`src/rtl/audio_dac_multibit.sv`:
```
// Multi-channel first-order delta-sigma DAC: PCM handshake, gain shift, C_out_width-bit noise shaping.
// Optional AUDIO_DAC_DITHER_EN adds 16-bit LFSR dither ahead of the quantiser.
module audio_dac_multibit #(
  parameter int unsigned C_channels   = 2,
  parameter int unsigned C_in_width   = 16,
  parameter int unsigned C_out_width  = 4,
  parameter int unsigned C_gain_shift = 0,
  parameter int unsigned C_div        = 256
) (
  input  logic                                clk_audio,
  input  logic                                reset,
  input  logic [C_channels*C_in_width-1:0]    in_data,
  input  logic                                in_valid,
  output logic                                in_ready,
  output logic                                sample_tick,
  output logic                                underrun,
  input  logic                                clear_underrun,
  output logic [C_channels*C_out_width-1:0]   dac_out
);

  localparam int unsigned W    = C_in_width;
  localparam int unsigned Cw   = C_out_width;
  localparam int unsigned F    = W - Cw;
  localparam int unsigned GW   = W + 4;
  localparam int unsigned CntW = $clog2(C_div);

  localparam logic [CntW-1:0]      CntLast = CntW'(C_div - 1);
  localparam logic [Cw-1:0]        Mid     = Cw'(1) << (Cw - 1);
  localparam logic signed [GW-1:0] SatMax  = {{(GW - W + 1){1'b0}}, {(W - 1){1'b1}}};
  localparam logic signed [GW-1:0] SatMin  = {{(GW - W + 1){1'b1}}, {(W - 1){1'b0}}};

  logic [CntW-1:0]               cnt_q, cnt_d;
  logic                          tick, xfer;
  logic                          in_ready_q, in_ready_d;
  logic                          pend_full_q, pend_full_d;
  logic                          sample_tick_q, sample_tick_d;
  logic                          underrun_q, underrun_d;
  logic [C_channels*W-1:0]       pend_q, pend_d;
  logic [C_channels*W-1:0]       active_q, active_d;
  logic [C_channels-1:0][F-1:0]  err_q, err_d;
  logic [C_channels*Cw-1:0]      dac_q, dac_d;
  logic [F-1:0]                  dith;

  logic [C_channels-1:0][GW-1:0] shifted;
  logic [C_channels-1:0][W-1:0]  g_w, u;
  logic [C_channels-1:0][W:0]    sum;
  logic [C_channels-1:0][Cw:0]   q_raw;

`ifdef AUDIO_DAC_DITHER_EN
  localparam int unsigned   DitW    = (F > 2) ? (((F - 2) > 16) ? 16 : (F - 2)) : 0;
  localparam logic [15:0]   DitMask = 16'((32'd1 << DitW) - 32'd1);

  logic [15:0] lfsr_q, lfsr_d;

  always_comb begin
    lfsr_d = {lfsr_q[14:0], lfsr_q[15] ^ lfsr_q[13] ^ lfsr_q[12] ^ lfsr_q[10]};
    dith   = F'(lfsr_q & DitMask);
  end

  always_ff @(posedge clk_audio) begin
    if (reset) lfsr_q <= 16'hACE1;
    else       lfsr_q <= lfsr_d;
  end
`else
  always_comb dith = '0;
`endif

  always_comb begin
    tick          = (cnt_q == CntLast);
    xfer          = in_valid & in_ready_q;
    cnt_d         = tick ? '0 : cnt_q + CntW'(1);
    sample_tick_d = tick;
    pend_d        = xfer ? in_data : pend_q;
    // A tick always drains the buffer; a same-cycle transfer refills it.
    pend_full_d   = tick ? xfer : (pend_full_q | xfer);
    active_d      = (tick & pend_full_q) ? pend_q : active_q;
    in_ready_d    = ~pend_full_d;
    underrun_d    = underrun_q;
    if (tick & ~pend_full_q) underrun_d = 1'b1;
    if (clear_underrun)      underrun_d = 1'b0;
  end

  always_comb begin
    shifted = '0;
    g_w     = '0;
    u       = '0;
    sum     = '0;
    q_raw   = '0;
    dac_d   = '0;
    err_d   = '0;
    for (int unsigned k = 0; k < C_channels; k++) begin
      shifted[k] = $signed({{(GW - W){active_q[k*W + W - 1]}}, active_q[k*W +: W]}) <<< C_gain_shift;
      if ($signed(shifted[k]) > SatMax)      g_w[k] = SatMax[W-1:0];
      else if ($signed(shifted[k]) < SatMin) g_w[k] = SatMin[W-1:0];
      else                                   g_w[k] = shifted[k][W-1:0];
      // Two's complement to offset binary is an MSB flip.
      u[k]     = {~g_w[k][W-1], g_w[k][W-2:0]};
      sum[k]   = {1'b0, u[k]} + {{(W + 1 - F){1'b0}}, err_q[k]} + {{(W + 1 - F){1'b0}}, dith};
      q_raw[k] = sum[k][W:F];
      if (q_raw[k][Cw]) begin
        dac_d[k*Cw +: Cw] = '1;
        err_d[k]          = '1;
      end else begin
        dac_d[k*Cw +: Cw] = q_raw[k][Cw-1:0];
        err_d[k]          = sum[k][F-1:0] - dith;
      end
    end
  end

  always_ff @(posedge clk_audio) begin
    if (reset) begin
      cnt_q         <= '0;
      in_ready_q    <= 1'b0;
      pend_full_q   <= 1'b0;
      sample_tick_q <= 1'b0;
      underrun_q    <= 1'b0;
      pend_q        <= '0;
      active_q      <= '0;
      err_q         <= '0;
      dac_q         <= {C_channels{Mid}};
    end else begin
      cnt_q         <= cnt_d;
      in_ready_q    <= in_ready_d;
      pend_full_q   <= pend_full_d;
      sample_tick_q <= sample_tick_d;
      underrun_q    <= underrun_d;
      pend_q        <= pend_d;
      active_q      <= active_d;
      err_q         <= err_d;
      dac_q         <= dac_d;
    end
  end

  assign in_ready    = in_ready_q;
  assign sample_tick = sample_tick_q;
  assign underrun    = underrun_q;
  assign dac_out     = dac_q;

endmodule

```
`config.mk`:
```
export PLATFORM = ihp-sg13g2
export DESIGN_NAME = audio_dac_multibit
export DESIGN_NICKNAME = d
export VERILOG_FILES = /design/src/rtl/audio_dac_multibit.sv
export SDC_FILE = /design/constraint.sdc
export NUM_CORES = 1
export LEC_CHECK = 0
export BUFFER_PORTS_ARGS = -buffer_cell sg13g2_buf_1
export CAP_MARGIN = 30
export CORE_ASPECT_RATIO = 1.25
export CORE_UTILIZATION = 45
export DETAILED_ROUTE_END_ITERATION = 7
export HOLD_SLACK_MARGIN = 0.06
export PLACE_DENSITY = 0.69
export SLEW_MARGIN = 5
export SYNTH_ARGS = -nofsm -noshare
export SYNTH_HDL_FRONTEND = slang
export SYNTH_SLANG_ARGS = --single-unit
```
`constraint.sdc`:
```
create_clock -name clk_audio -period 2 [get_ports clk_audio]
set_input_delay 0.3 -clock clk_audio [delete_from_list [all_inputs] [get_ports clk_audio]]
set_output_delay 0.3 -clock clk_audio [all_outputs]
set_load 0.02 [all_outputs]
```
==> results of run 1 <==
through the flow:
step | worst slack [ns] | hold slack [ns] | std cells
6_report | 0.1803 | 0.1157 | 811
5_1_grt | 0.02186 | 0.08940 | 811
4_1_cts | 0.1462 | 0.09319 | 811
3_5_place_dp | 0.2148 | 0.2814 | 790
3_3_place_gp | 0.2830 | 0.2774 | 790
2_1_floorplan | 0.4790 | 0.2732 | 742
cells in the final DEF (no fill, tap or decap), types with 5 or more instances in the layout:
cell type	count
sg13g2_a21oi_1	90
sg13g2_a21oi_2	10
sg13g2_a221oi_1	12
sg13g2_a22oi_1	5
sg13g2_and2_1	14
sg13g2_buf_1	85
sg13g2_buf_16	16
sg13g2_dfrbpq_1	108
sg13g2_inv_1	24
sg13g2_nand2_1	162
sg13g2_nand2b_1	5
sg13g2_nand3_1	11
sg13g2_nor2_1	38
sg13g2_nor2b_1	9
sg13g2_nor3_1	8
sg13g2_o21ai_1	26
sg13g2_or2_1	13
sg13g2_tiehi	108
sg13g2_xnor2_1	31
sg13g2_xor2_1	10
per-layer routing:
layer,global-route usage,share of wire,up-vias
Metal2,0.1863,0.58,1941
Metal4,0.001838,0.052,0
Metal5,0,0,-
Metal3,0.09012,0.37,129
Metal1,-,-,2438
sequential cells by signal (all words and copies together) (netlist names):
signal	cells
pend_full_q	1
active_q	32
sample_tick	1
underrun	1
cnt_q	8
dac_out	8
pend_q	32
in_ready	1
err_q	24
power groups by stage:
| stage | registers (mW) | clock network (mW) | logic (mW) |
|---|---|---|---|
| floorplan | 3.01 | 0 | 0.0801 |
| global placement | 3.01 | 0 | 0.121 |
| finish | 2.98 | 1.80 | 0.127 |
| detailed placement | 3.01 | 0 | 0.125 |
| CTS | 2.98 | 1.84 | 0.126 |
| global route | 2.98 | 1.91 | 0.147 |
final cells by class:
class	instances	area, µm²
inverter	20	108.9
timing repair buffer	87	635.0
fill	1216	9705
clock buffer	17	749.3
clock inverter	4	21.77
sequential	108	5291
multi-input combinational	467	4316
tie	108	783.8
kinds of logic (layout without fill, tap and decap cells):
family          Yosys count  in the layout  synth area share
other cells               1            108         0.0007237
buf+inv                  59            128           0.04125
compound gates          147            147            0.1473
mux                       1              1          0.001809
flops                   108            108            0.5276
xor+xnor                 41             41           0.05935
simple gates            278            278            0.2220
worst reg2reg max path: stages (launching register included):
cell and delay [ns]:
sg13g2_dfrbpq_1 0.21, sg13g2_and4_1 0.19, sg13g2_and2_1 0.13, sg13g2_nand3_1 0.16, sg13g2_nor2_1 0.15, sg13g2_inv_1 0.10
sg13g2_nor2_1 0.19, sg13g2_buf_1 0.18, sg13g2_buf_1 0.20, sg13g2_nand2_1 0.11, sg13g2_a21oi_1 0.08
worst max-delay path by stage:
stage	slack (ns)	endpoint	depth (start not counted)	from
finish	0.18	active_q[13]	10	cnt_q[1]
floorplan	0.48	err_q[10]	10	active_q[1]
global route	0.02	active_q[13]	10	cnt_q[0]
global placement	0.28	err_q[0]	9	active_q[1]
detailed placement	0.21	err_q[0]	9	active_q[1]
CTS	0.15	active_q[13]	10	cnt_q[0]
==> run summary, run 1 <==
The flow ran to the end, but the final reports show violations. The final reports fail on fanout limit. The initialized floorplan defines 43 standard-cell rows. The critical register-to-register path startpoint is cnt_q[1].

The logs give 0.366 for the clock network fraction of design power and 0.8742 for the worst slew margin relative to its limit. The endpoint identified for the worst register-to-register timing path is active_q[13]. After legalization and detailed placement, the total HPWL measured 13080 µm. The net switching power figure was 0.6966 mW. The largest stage delay on the critical path came out at 0.21 ns.

The tree built by TritonCTS fans out to 108 sinks. CTS built an H-tree with a depth of 4. The clock period could shrink to 1.820 ns. The tools report the portion of total power attributed to sequential cells as 0.608. The final-report max-slew violation count was 0; the port buffer count was 46.

For the number of max-cap violations, the log shows 0. The signal on the critical path passes through and4_1 > and2_1 > nand3_1 > nor2_1 > inv_1 > nor2_1 > buf_1 > buf_1 > nand2_1 > a21oi_1. The number of antenna repair diodes is 0. Number of warnings issued by yosys: 1.

The proportion of total power due to net switching is 0.1420. Once placement finished, the instance area stood at 11140 µm². The routed length on Metal3 came out at 6137 µm. The first global-routing pass estimated 26840 µm of wire.

The critical path data required time is 2.16 ns. Setup repair after global routing left no endpoint under its margin. The vertical die dimension was 201.9 µm.

On the critical path the largest part of the delay comes from simple AND/OR/NAND/NOR gates. The clock transition at the register clock pins on the worst setup and hold paths after CTS was 0.03 ns. The logs give 4 for the detailed-routing iteration count for the pre-antenna-repair pass and 0.4640 for the initial core utilization.

The kind of end point of the critical path was a register. By instance count, the leading cell after synthesis is sg13g2_nand2_1. At the end of routability-driven placement, the weighted congestion stood at 0.5215. The number of hold-slack violations in the final timing report is 0, and the total vias in the final route is 4508. The tools report the leakage power figure as 655.4 nW. The share of the core filled with cells in the final layout was 0.5509; the number of top-level design ports was 47. The accumulated negative setup slack is 0 ns, and the share of total power in combinational logic is 0.026.

The internal power of the cells totals 4.207 mW. The tools report the number of nets in the layout as 845. The top cell type's share of synthesized area came out at 0.5276. The startpoint-to-endpoint class of the critical path is register to register.

The tools report the slack of the worst reg-to-reg path as 0.18 ns. The run gives 0 as the remaining routing DRC violations. The transition time at the pin with the least slew margin works out to 0.3154 ns. The total power divided by cell area was 411.9 nW/µm².

The finished cells cover 11910 µm². In the detailed route, the total length drawn on Metal4 is 848 µm. The area of the mapped netlist came out at 10030 µm². The startpoint identified for the worst hold timing path is clear_underrun. The die outline width is 168.5 µm.

The part of the Yosys area used for sequential elements came out at 0.5276. The design draws 4.905 mW. The run gives 16450 µm as the detailed-route wire length. Among all stages on the critical path, the largest delay is contributed by sg13g2_dfrbpq_1. The number of buffers and inverters on the critical path was 3.

The tools report the number of antenna violations at the first check in global routing as 0. The core region is 21610 µm². Counting cells, the worst reg-to-reg path comes to 10. The worst hold path terminates at underrun. In this run, CTS created clock tree buffers numbering 17. Once detail routing completed, the nets flagged for antenna violations numbered 0. The setup violation total in the final timing report came out at 0. The synthesized area divided by synthesized cell count works out to 15.79 µm². Timing would allow up to 549.5 MHz. Number of cells produced by synthesis: 635. The die covers 34020 µm². In this run the clock root is driven by a sg13g2_buf_8. Compared with the post-synthesis result, the final layout area differs by 18.73%.

Dividing the detail-routed wire length by the instance count gives 20.28 µm. Data on the critical path arrives at its endpoint at 1.98 ns. Sorting the synthesized cells by area gives the leading types as sg13g2_dfrbpq_1 (53%), sg13g2_nand2_1 (12%), sg13g2_a21oi_1 (8.1%).

The worst hold path depth was 2. The synthesized design spends more area on one cell type than any other, namely sg13g2_dfrbpq_1. The run gives 31 as the count of different cell masters after synthesis. After synthesis the netlist holds a flip-flop and latch count of 108. The total number of tap cells was 0.

In this run the worst path has a maximum fanout of 8. Clock latency on the worst-skew pair, taken at its later pin, is 0.30 ns. The post-cts sizing count is 0, and the final clock skew is 0.01169 ns.

The clock passes through at most 2 buffers. After synthesis, the most frequently instantiated cells are sg13g2_nand2_1 (162), sg13g2_dfrbpq_1 (108), sg13g2_a21oi_1 (90). The final critical-path share of the clock period was 0.9099.

Dividing the detail-routed via count by the number of cells gives 5.559. VDD sags by at most 5.505 mV. In this run the post-CTS setup repair buffer count came out at 0. The run gives 0.06689 as the total track usage. The startpoint kind of the worst setup timing path is a register. The tools report the via count of the first global-routing pass as 4412. The total overflow left after global routing is 0.

The path type of the worst min-delay path is input pin to register. After detailed routing, the wire length on Metal2 is 9463 µm. The first routing iteration left 178 violations. TritonCTS built the clock tree. The share of post-route cells with drive strength above 1 is 0.03822, and the number of max-fanout violations in the final report is 1. The run gives 0 as the quantity of hold-fixing buffers added after cts. For this run, the leading register cell type out of synthesis is sg13g2_dfrbpq_1. Entering global routing, the biggest net connects 17 pins.
Note: power is estimated with default switching activity, not from simulation.
==> inputs of run 2 (changes only) <==
--- a/config.mk
+++ b/config.mk
@@ -7,11 +7,11 @@
 export LEC_CHECK = 0
 export BUFFER_PORTS_ARGS = -buffer_cell sg13g2_buf_1
 export CAP_MARGIN = 30
-export CORE_ASPECT_RATIO = 1.25
-export CORE_UTILIZATION = 45
+export CORE_ASPECT_RATIO = 1.75
+export CORE_UTILIZATION = 59
 export DETAILED_ROUTE_END_ITERATION = 7
 export HOLD_SLACK_MARGIN = 0.06
-export PLACE_DENSITY = 0.69
+export PLACE_DENSITY = 0.86
 export SLEW_MARGIN = 5
 export SYNTH_ARGS = -nofsm -noshare
 export SYNTH_HDL_FRONTEND = slang
==> run 2 against run 1 <==
  * Wire length rose by 4.3%
  * Combinational power rose by 4%
  * Critical path depth shrank 1
  * Sequential power about the same
  * Clock skew decreased by 0.0060 ns
  * Register-to-register slack worse by 0.05 ns
  * The run still ends with fanout limit unresolved
  * Global-route usage up 2.2 points
  * Final cell count increased by 0.37%
==> run summary, run 2 (synthesis gave the netlist of run 1 again) <==
The total power divided by cell area is 411.5 nW/µm² (was 411.9 nW/µm²). Setup repair after global routing left no endpoint under its margin. The deepest level of the CTS H-tree was 4 (unchanged); the final period demand of the worst path was 1.869 ns (was 1.820 ns).

The number of sinks driven by the clock tree was 108 (unchanged); the placeable core region was 16660 µm² (was 21610 µm²). The net switching power figure came out at 0.7018 mW (was 0.6966 mW). TritonCTS built the clock tree.

The logs give 11.40 mV (was 5.505 mV) for the worst ir drop on vdd and 47 (unchanged) for the number of top-level design ports. The vertical die dimension came out at 207.5 µm (was 201.9 µm). Most frequent cells in the layout: sg13g2_nand2_1 (162), sg13g2_dfrbpq_1 (108), sg13g2_tiehi (108) (unchanged). The clock transition at the register clock pins on the worst setup and hold paths after CTS came out at 0.03 ns (about the same).

The proportion of total power due to net switching was 0.1429 (was 0.1420). The tools report the critical path data required time as 2.16 ns (about the same). The port buffer count is 46 (unchanged).

The die outline area is 27710 µm² (was 34020 µm²), and the via count of the first global-routing pass is 4505 (was 4412). The library cell contributing the largest single delay on the critical path was sg13g2_a221oi_1 (was sg13g2_dfrbpq_1). For the wire length on Metal4, the log shows 855 µm (was 848 µm).

The total number of tap cells came out at 0 (unchanged). The final critical-path share of the clock period is 0.9345 (was 0.9099). Combined flip-flop and latch cell area: 5291 µm² (unchanged). The worst-skew pair later-pin latency was 0.30 ns (about the same); the worst hold slack was 0.1191 ns (was 0.1157 ns). The internal power consumption was 4.209 mW (was 4.207 mW); the global-route wire length before repair was 28120 µm (was 26840 µm). The run gives 5724 µm (was 6137 µm) as the routed length on Metal3. Leading registers by flop count: active_q (32), pend_q (32), err_q (24) (unchanged).

The total of fill cells in the finished design was 753 (was 1216). Path type of the worst min-delay path: input pin to register (unchanged). The remaining routing DRC violations is 0 (unchanged), and the quantity of hold-fixing buffers added after cts is 0 (unchanged). The average via count per standard cell is 5.778 (was 5.559).

The startpoint-to-endpoint class of the critical path is register to register (unchanged). Master cell of the clock root buffer: sg13g2_buf_8 (unchanged). The share of post-route cells with drive strength above 1 is 0.04054 (was 0.03822). Highest metal layer with signal wires: Metal5 (was Metal4). The number of hold-slack violations in the final timing report was 0 (unchanged); the clock network fraction of design power was 0.366 (about the same). The die outline width works out to 133.6 µm (was 168.5 µm). The detailed-route wire length was 17160 µm (was 16450 µm); the final antenna-violating net count was 0 (unchanged). The kind of cell adding the most delay to the critical path is compound AO/OA/AOI/OAI gates (was simple AND/OR/NAND/NOR gates). The total global routing overflow came out at 0 (unchanged). The tools report the portion of total power attributed to sequential cells as 0.607 (was 0.608). The number of buffers and inverters on the critical path came out at 1 (was 3). For the final clock skew, the log shows 0.005678 ns (was 0.01169 ns). The run gives 0.6021 (was 0.4640) as the initial core utilization.

The setup violation total in the final timing report is 0 (unchanged), and the detailed-routing iteration count for the pre-antenna-repair pass is 4 (unchanged). Routed length on Metal2: 10550 µm (was 9463 µm). The most common cell after layout, fill and taps aside is sg13g2_nand2_1 (unchanged). Wire length per cell: 21.08 µm (was 20.28 µm).

The final-report max-slew violation count was 0 (unchanged); the pin count of the biggest net entering global routing was 17 (unchanged). The post-route worst setup slack was 0.1310 ns (was 0.1803 ns). Largest stage delay on the critical path: 0.26 ns (was 0.21 ns). The run gives 2.03 ns (was 1.98 ns) as the arrival time at the worst endpoint.

The number of antenna repair diodes is 0 (unchanged). Ordered cell list for the critical path: a22oi_1 > o21ai_1 > a221oi_1 > o21ai_1 > a21o_1 > a221oi_1 > or2_2 > buf_2 > a21oi_1 (was and4_1 > and2_1 > nand3_1 > nor2_1 > inv_1 > nor2_1 > buf_1 > buf_1 > nand2_1 > a21oi_1). The number of nets in the layout was 848 (was 845). Failing checks: fanout limit (unchanged). The layout overhead on the synthesized area works out to 19.00% (was 18.73%). The tools report the worst slew margin relative to its limit as 0.8696 (was 0.8742).

Number of max-fanout violations in the final report: 1 (unchanged). Final instance area: 11930 µm² (was 11910 µm²). The run gives 11150 µm² (was 11140 µm²) as the cell area after placement. The leakage power figure was 360.7 nW (was 655.4 nW). The transition time at the pin with the least slew margin is 0.3270 ns (was 0.3154 ns), and the total track usage is 0.08939 (was 0.06689). The run gives 0 (unchanged) as the number of max-cap violations. The flow ran to the end, but the final reports show violations.

The kind of end point of the critical path is a register (unchanged). The total vias in the final route is 4703 (was 4508). The accumulated negative setup slack was 0 ns (unchanged); the placement row count was 45 (was 43). The number of DRC markers after the initial detailed-route iteration was 322 (was 178).

The logs give 535.0 MHz (was 549.5 MHz) for the fmax and 0.027 (was 0.026) for the share of total power in combinational logic. The run gives 4320 µm² (was 4316 µm²) as the footprint of the multi-input gates. The worst slack at placement is 0.1269 ns (was 0.2148 ns), and the weighted congestion reported at the end of routability-driven placement is 0.5231 (was 0.5215). The number of antenna violations at the first check in global routing was 0 (unchanged). The logs give 17 (unchanged) for the total CTS buffers and 13670 µm (was 13080 µm) for the half-perimeter wire length after placement. The number of buffers on the longest clock path was 2 (unchanged); the maximum fanout along the worst path was 8 (unchanged). Startpoint kind of the worst setup timing path: a register (unchanged).
-- run 2: changes by cell type in the layout (fill, tap and decap cells not counted), sizes merged --
cell  before  now
buf      104  107
-- run 2: layer usage --
layer	up-vias	global-route usage
Metal5	-	0
Metal4	2	0.002198
Metal3	159	0.1052
Metal2	2088	0.2709
Metal1	2454	-
-- run 2: final timing paths --
check / startpoint / end / slack (ns) / depth (start not counted)
hold reg to reg: underrun / underrun / 0.28 / 2
hold / removal: clear_underrun / underrun / 0.12 / 2
setup reg to reg: active_q[0] / err_q[0] / 0.13 / 9
setup / recovery: active_q[0] / err_q[0] / 0.13 / 9
-- run 2: what timing repair did --
item                                    CTS  global route
resized for setup                         0             1
setup buffers                             0             1
endpoints found under the setup margin    0            34
-- run 2: power by group through the flow --
stage	combinational [mW]	clock, mW	sequential (mW)
5_1_grt	0.150	1.89	2.98
4_1_cts	0.127	1.82	2.98
2_1_floorplan	0.0801	0	3.01
6_report	0.132	1.80	2.98
3_3_place_gp	0.120	0	3.01
3_5_place_dp	0.126	0	3.01
-- run 2: stage by stage --
step	cells	power, mW	utilization
floorplan	742	3.085	-
global placement	792	3.127	0.6695
detailed placement	792	3.135	0.6695
CTS	813	4.925	0.7158
global route	814	5.023	0.7164
finish	814	4.911	0.7164
-- run 2: worst reg2reg max path, delay by kind of cell (launching register included) --
| kind | cells | stage delay, ns |
|---|---|---|
| DFF | 1 | 0.21 |
| buffers and inverters | 1 | 0.17 |
| AOI/OAI and AO/OA | 7 | 1.18 |
| and+or+nand+nor | 1 | 0.18 |
-- run 2: layout make-up --
cell class / count / share of cell area
clock buffer: 17 / 0.06279
multi-input combinational: 467 / 0.3620
timing repair buffer: 90 / 0.05519
clock inverter: 4 / 0.001825
tie: 108 / 0.06568
sequential: 108 / 0.4434
inverter: 20 / 0.009123
==> inputs of run 3 (changes only) <==
--- a/config.mk
+++ b/config.mk
@@ -8,10 +8,10 @@
 export BUFFER_PORTS_ARGS = -buffer_cell sg13g2_buf_1
 export CAP_MARGIN = 30
 export CORE_ASPECT_RATIO = 1.75
-export CORE_UTILIZATION = 59
+export CORE_UTILIZATION = 50
 export DETAILED_ROUTE_END_ITERATION = 7
 export HOLD_SLACK_MARGIN = 0.06
-export PLACE_DENSITY = 0.86
+export PLACE_DENSITY = 0.75
 export SLEW_MARGIN = 5
 export SYNTH_ARGS = -nofsm -noshare
 export SYNTH_HDL_FRONTEND = slang
==> run 3 against run 2 <==
  * Via count shrank 3.7%
  * Register-to-register slack better by 0.05 ns
  * Final cell count is 0.12% higher
  * Clock-buffer cell count unchanged
  * Clock skew is 0.0024 ns lower
  * Power hardly changed
  * Worst setup slack gained 0.053 ns
  * The run still ends with fanout limit unresolved
==> run summary, run 3 (synthesis gave the netlist of run 1 again) <==
The worst hold slack was 0.1216 ns (was 0.1191 ns). The final-report max-slew violation count is 0 (unchanged). For the worst slew margin relative to its limit, the log shows 0.8427 (was 0.8696). For the global-route wire length before repair, the log shows 26570 µm (was 28120 µm). The tools report the arrival time at the worst endpoint as 1.99 ns (was 2.03 ns). The deepest level of the CTS H-tree was 4 (unchanged). The total global routing overflow came out at 0 (unchanged). The overall power of the completed layout came out at 4.908 mW (was 4.911 mW). Most common cell after layout, fill and taps aside: sg13g2_nand2_1 (unchanged).

The setup violation total in the final timing report came out at 0 (unchanged). The worst slack at placement was 0.1542 ns (was 0.1269 ns). The final antenna-violating net count was 0 (unchanged). For the share of the core filled with cells in the final layout, the log shows 0.6047 (was 0.7164). For the via count of the first global-routing pass, the log shows 4394 (was 4505).

The tools report the non-filler instance count after layout as 815 (was 814). The master cell of the clock root buffer was sg13g2_buf_8 (unchanged). The remaining routing DRC violations is 0 (unchanged). The kind of end point of the critical path was a register (unchanged). The logs give 1 (unchanged) for the number of max-fanout violations in the final report and 11120 µm² (was 11150 µm²) for the cell area after placement. The clock transition at the register clock pins on the worst setup and hold paths after CTS is 0.03 ns (about the same). The half-perimeter wire length after placement came out at 12930 µm (was 13670 µm).

The run finished, with violations left. The port buffer count came out at 46 (unchanged). The share of post-route cells with drive strength above 1 came out at 0.03804 (was 0.04054).

The run gives 0 (unchanged) as the post-cts sizing count. The logs give 0.607 (about the same) for the portion of total power attributed to sequential cells and 788 (was 792) for the placed instance count. Most frequent cells in the layout: sg13g2_nand2_1 (162), sg13g2_dfrbpq_1 (108), sg13g2_tiehi (108) (unchanged). The logs give 0 ns (unchanged) for the accumulated negative setup slack and 49 (was 45) for the placement row count. The logs give 0.026 (was 0.027) for the share of total power in combinational logic and 0.1844 ns (was 0.1310 ns) for the post-route worst setup slack.

The library cell contributing the largest single delay on the critical path is sg13g2_a221oi_1 (unchanged). The logs give 4.207 mW (was 4.209 mW) for the internal power consumption and 31590 µm² (was 27710 µm²) for the die outline area. Leakage power figure: 534.8 nW (was 360.7 nW). Leading registers by flop count: active_q (32), pend_q (32), err_q (24) (unchanged).

The final critical-path share of the clock period works out to 0.9078 (was 0.9345). The number of buffers on the longest clock path was 2 (unchanged); the detailed-route wire length was 16470 µm (was 17160 µm). The total number of tap cells was 0 (unchanged).

The number of DRC markers after the initial detailed-route iteration was 329 (was 322). The tools report the fmax as 550.8 MHz (was 535.0 MHz). The maximum fanout along the worst path is 8 (unchanged), and the vertical die dimension is 222.3 µm (was 207.5 µm).

The quantity of hold-fixing buffers added after cts is 0 (unchanged), and the total track usage is 0.07405 (was 0.08939). Ordered cell list for the critical path: a22oi_1 > o21ai_1 > a221oi_1 > o21ai_1 > a21o_1 > a221oi_1 > or2_2 > buf_2 > a21oi_1 (unchanged). TritonCTS built the clock tree.

The worst-skew pair later-pin latency was 0.30 ns (about the same); the pin count of the biggest net entering global routing was 17 (unchanged). The run gives 849 (was 848) as the number of nets in the layout. The critical path data required time came out at 2.17 ns (was 2.16 ns). The number of antenna violations at the first check in global routing was 0 (unchanged). The final period demand of the worst path came out at 1.816 ns (was 1.869 ns).

The tools report the startpoint kind of the worst setup timing path as a register (unchanged). The transition time at the pin with the least slew margin was 0.3944 ns (was 0.3270 ns); the number of max-cap violations was 0 (unchanged). The final instance area was 11940 µm² (was 11930 µm²); the die outline width was 142.1 µm (was 133.6 µm).

The run gives 1077 (was 753) as the total of fill cells in the finished design. The run gives 47 (unchanged) as the number of top-level design ports. The largest stage delay on the critical path works out to 0.25 ns (was 0.26 ns). The average via count per standard cell is 5.555 (was 5.778). Failing checks: fanout limit (unchanged). For the placeable core region, the log shows 19740 µm² (was 16660 µm²).

The startpoint-to-endpoint class of the critical path was register to register (unchanged). For the net switching power figure, the log shows 0.7007 mW (was 0.7018 mW). The number of sinks driven by the clock tree was 108 (unchanged). The final clock skew is 0.003298 ns (was 0.005678 ns), and the combined flip-flop and latch cell area is 5291 µm² (unchanged). The detailed-routing iteration count for the pre-antenna-repair pass is 4 (unchanged), and the total power divided by cell area is 411.3 nW/µm² (was 411.5 nW/µm²). Wire length per cell: 20.20 µm (was 21.08 µm). The clock network fraction of design power came out at 0.367 (was 0.366). Setup repair after global routing left no endpoint under its margin.

The proportion of total power due to net switching came out at 0.1427 (was 0.1429). The number of hold-slack violations in the final timing report was 0 (unchanged). Path type of the worst min-delay path: input pin to register (unchanged).

The total vias in the final route was 4527 (was 4703); the number of antenna repair diodes was 0 (unchanged). The footprint of the multi-input gates was 4316 µm² (was 4320 µm²); the total CTS buffers was 17 (unchanged). The worst ir drop on vdd is 9.923 mV (was 11.40 mV).

The tools report the initial core utilization as 0.5081 (was 0.6021). The tools report the weighted congestion reported at the end of routability-driven placement as 0.5150 (was 0.5231). The layout overhead on the synthesized area came out at 19.02% (was 19.00%).
[run 3: critical path, delay by kind of cell, from the launching register on]
kind / cells / cell delay [ns]
compound gates: 7 / 1.14
simple gates: 1 / 0.18
flops: 1 / 0.20
buf+inv: 1 / 0.18
[run 3: final cells by class]
cell class	instances	area share
multi-input cells	467	0.3617
inverters	20	0.009121
tie cells	108	0.06567
clock buffers	17	0.06279
clock inverters	4	0.001824
flip-flops and latches	108	0.4433
repair buffers	91	0.05564
[run 3: power by group through the flow]
stage          clock, mW  combinational (mW)  sequential [mW]
6_report            1.80               0.125             2.98
5_1_grt             1.91               0.144             2.98
4_1_cts             1.84               0.123             2.98
3_5_place_dp           0               0.122             3.01
3_3_place_gp           0               0.119             3.01
2_1_floorplan          0              0.0801             3.01
[run 3: final timing paths]
check        slack, ns  endpoint  cells after the start      startpoint
max               0.18  err_q[0]                      9     active_q[1]
min               0.12  underrun                      2  clear_underrun
max reg2reg       0.18  err_q[0]                      9     active_q[1]
min reg2reg       0.28  underrun                      2        underrun
[run 3: what timing repair did]
| action | 4_1_cts | 5_1_grt |
|---|---|---|
| endpoints found under the setup margin | 0 | 10 |
| hold endpoints to repair | 0 | 0 |
| setup buffers | 0 | 6 |
[run 3: per-layer routing]
layer / up-vias / global-route usage / wire length (µm)
Metal1: 2456 / - / -
Metal2: 1970 / 0.2140 / 9988
Metal3: 99 / 0.09226 / 5859
Metal4: 2 / 0.004073 / 604
Metal5: - / 0 / 15
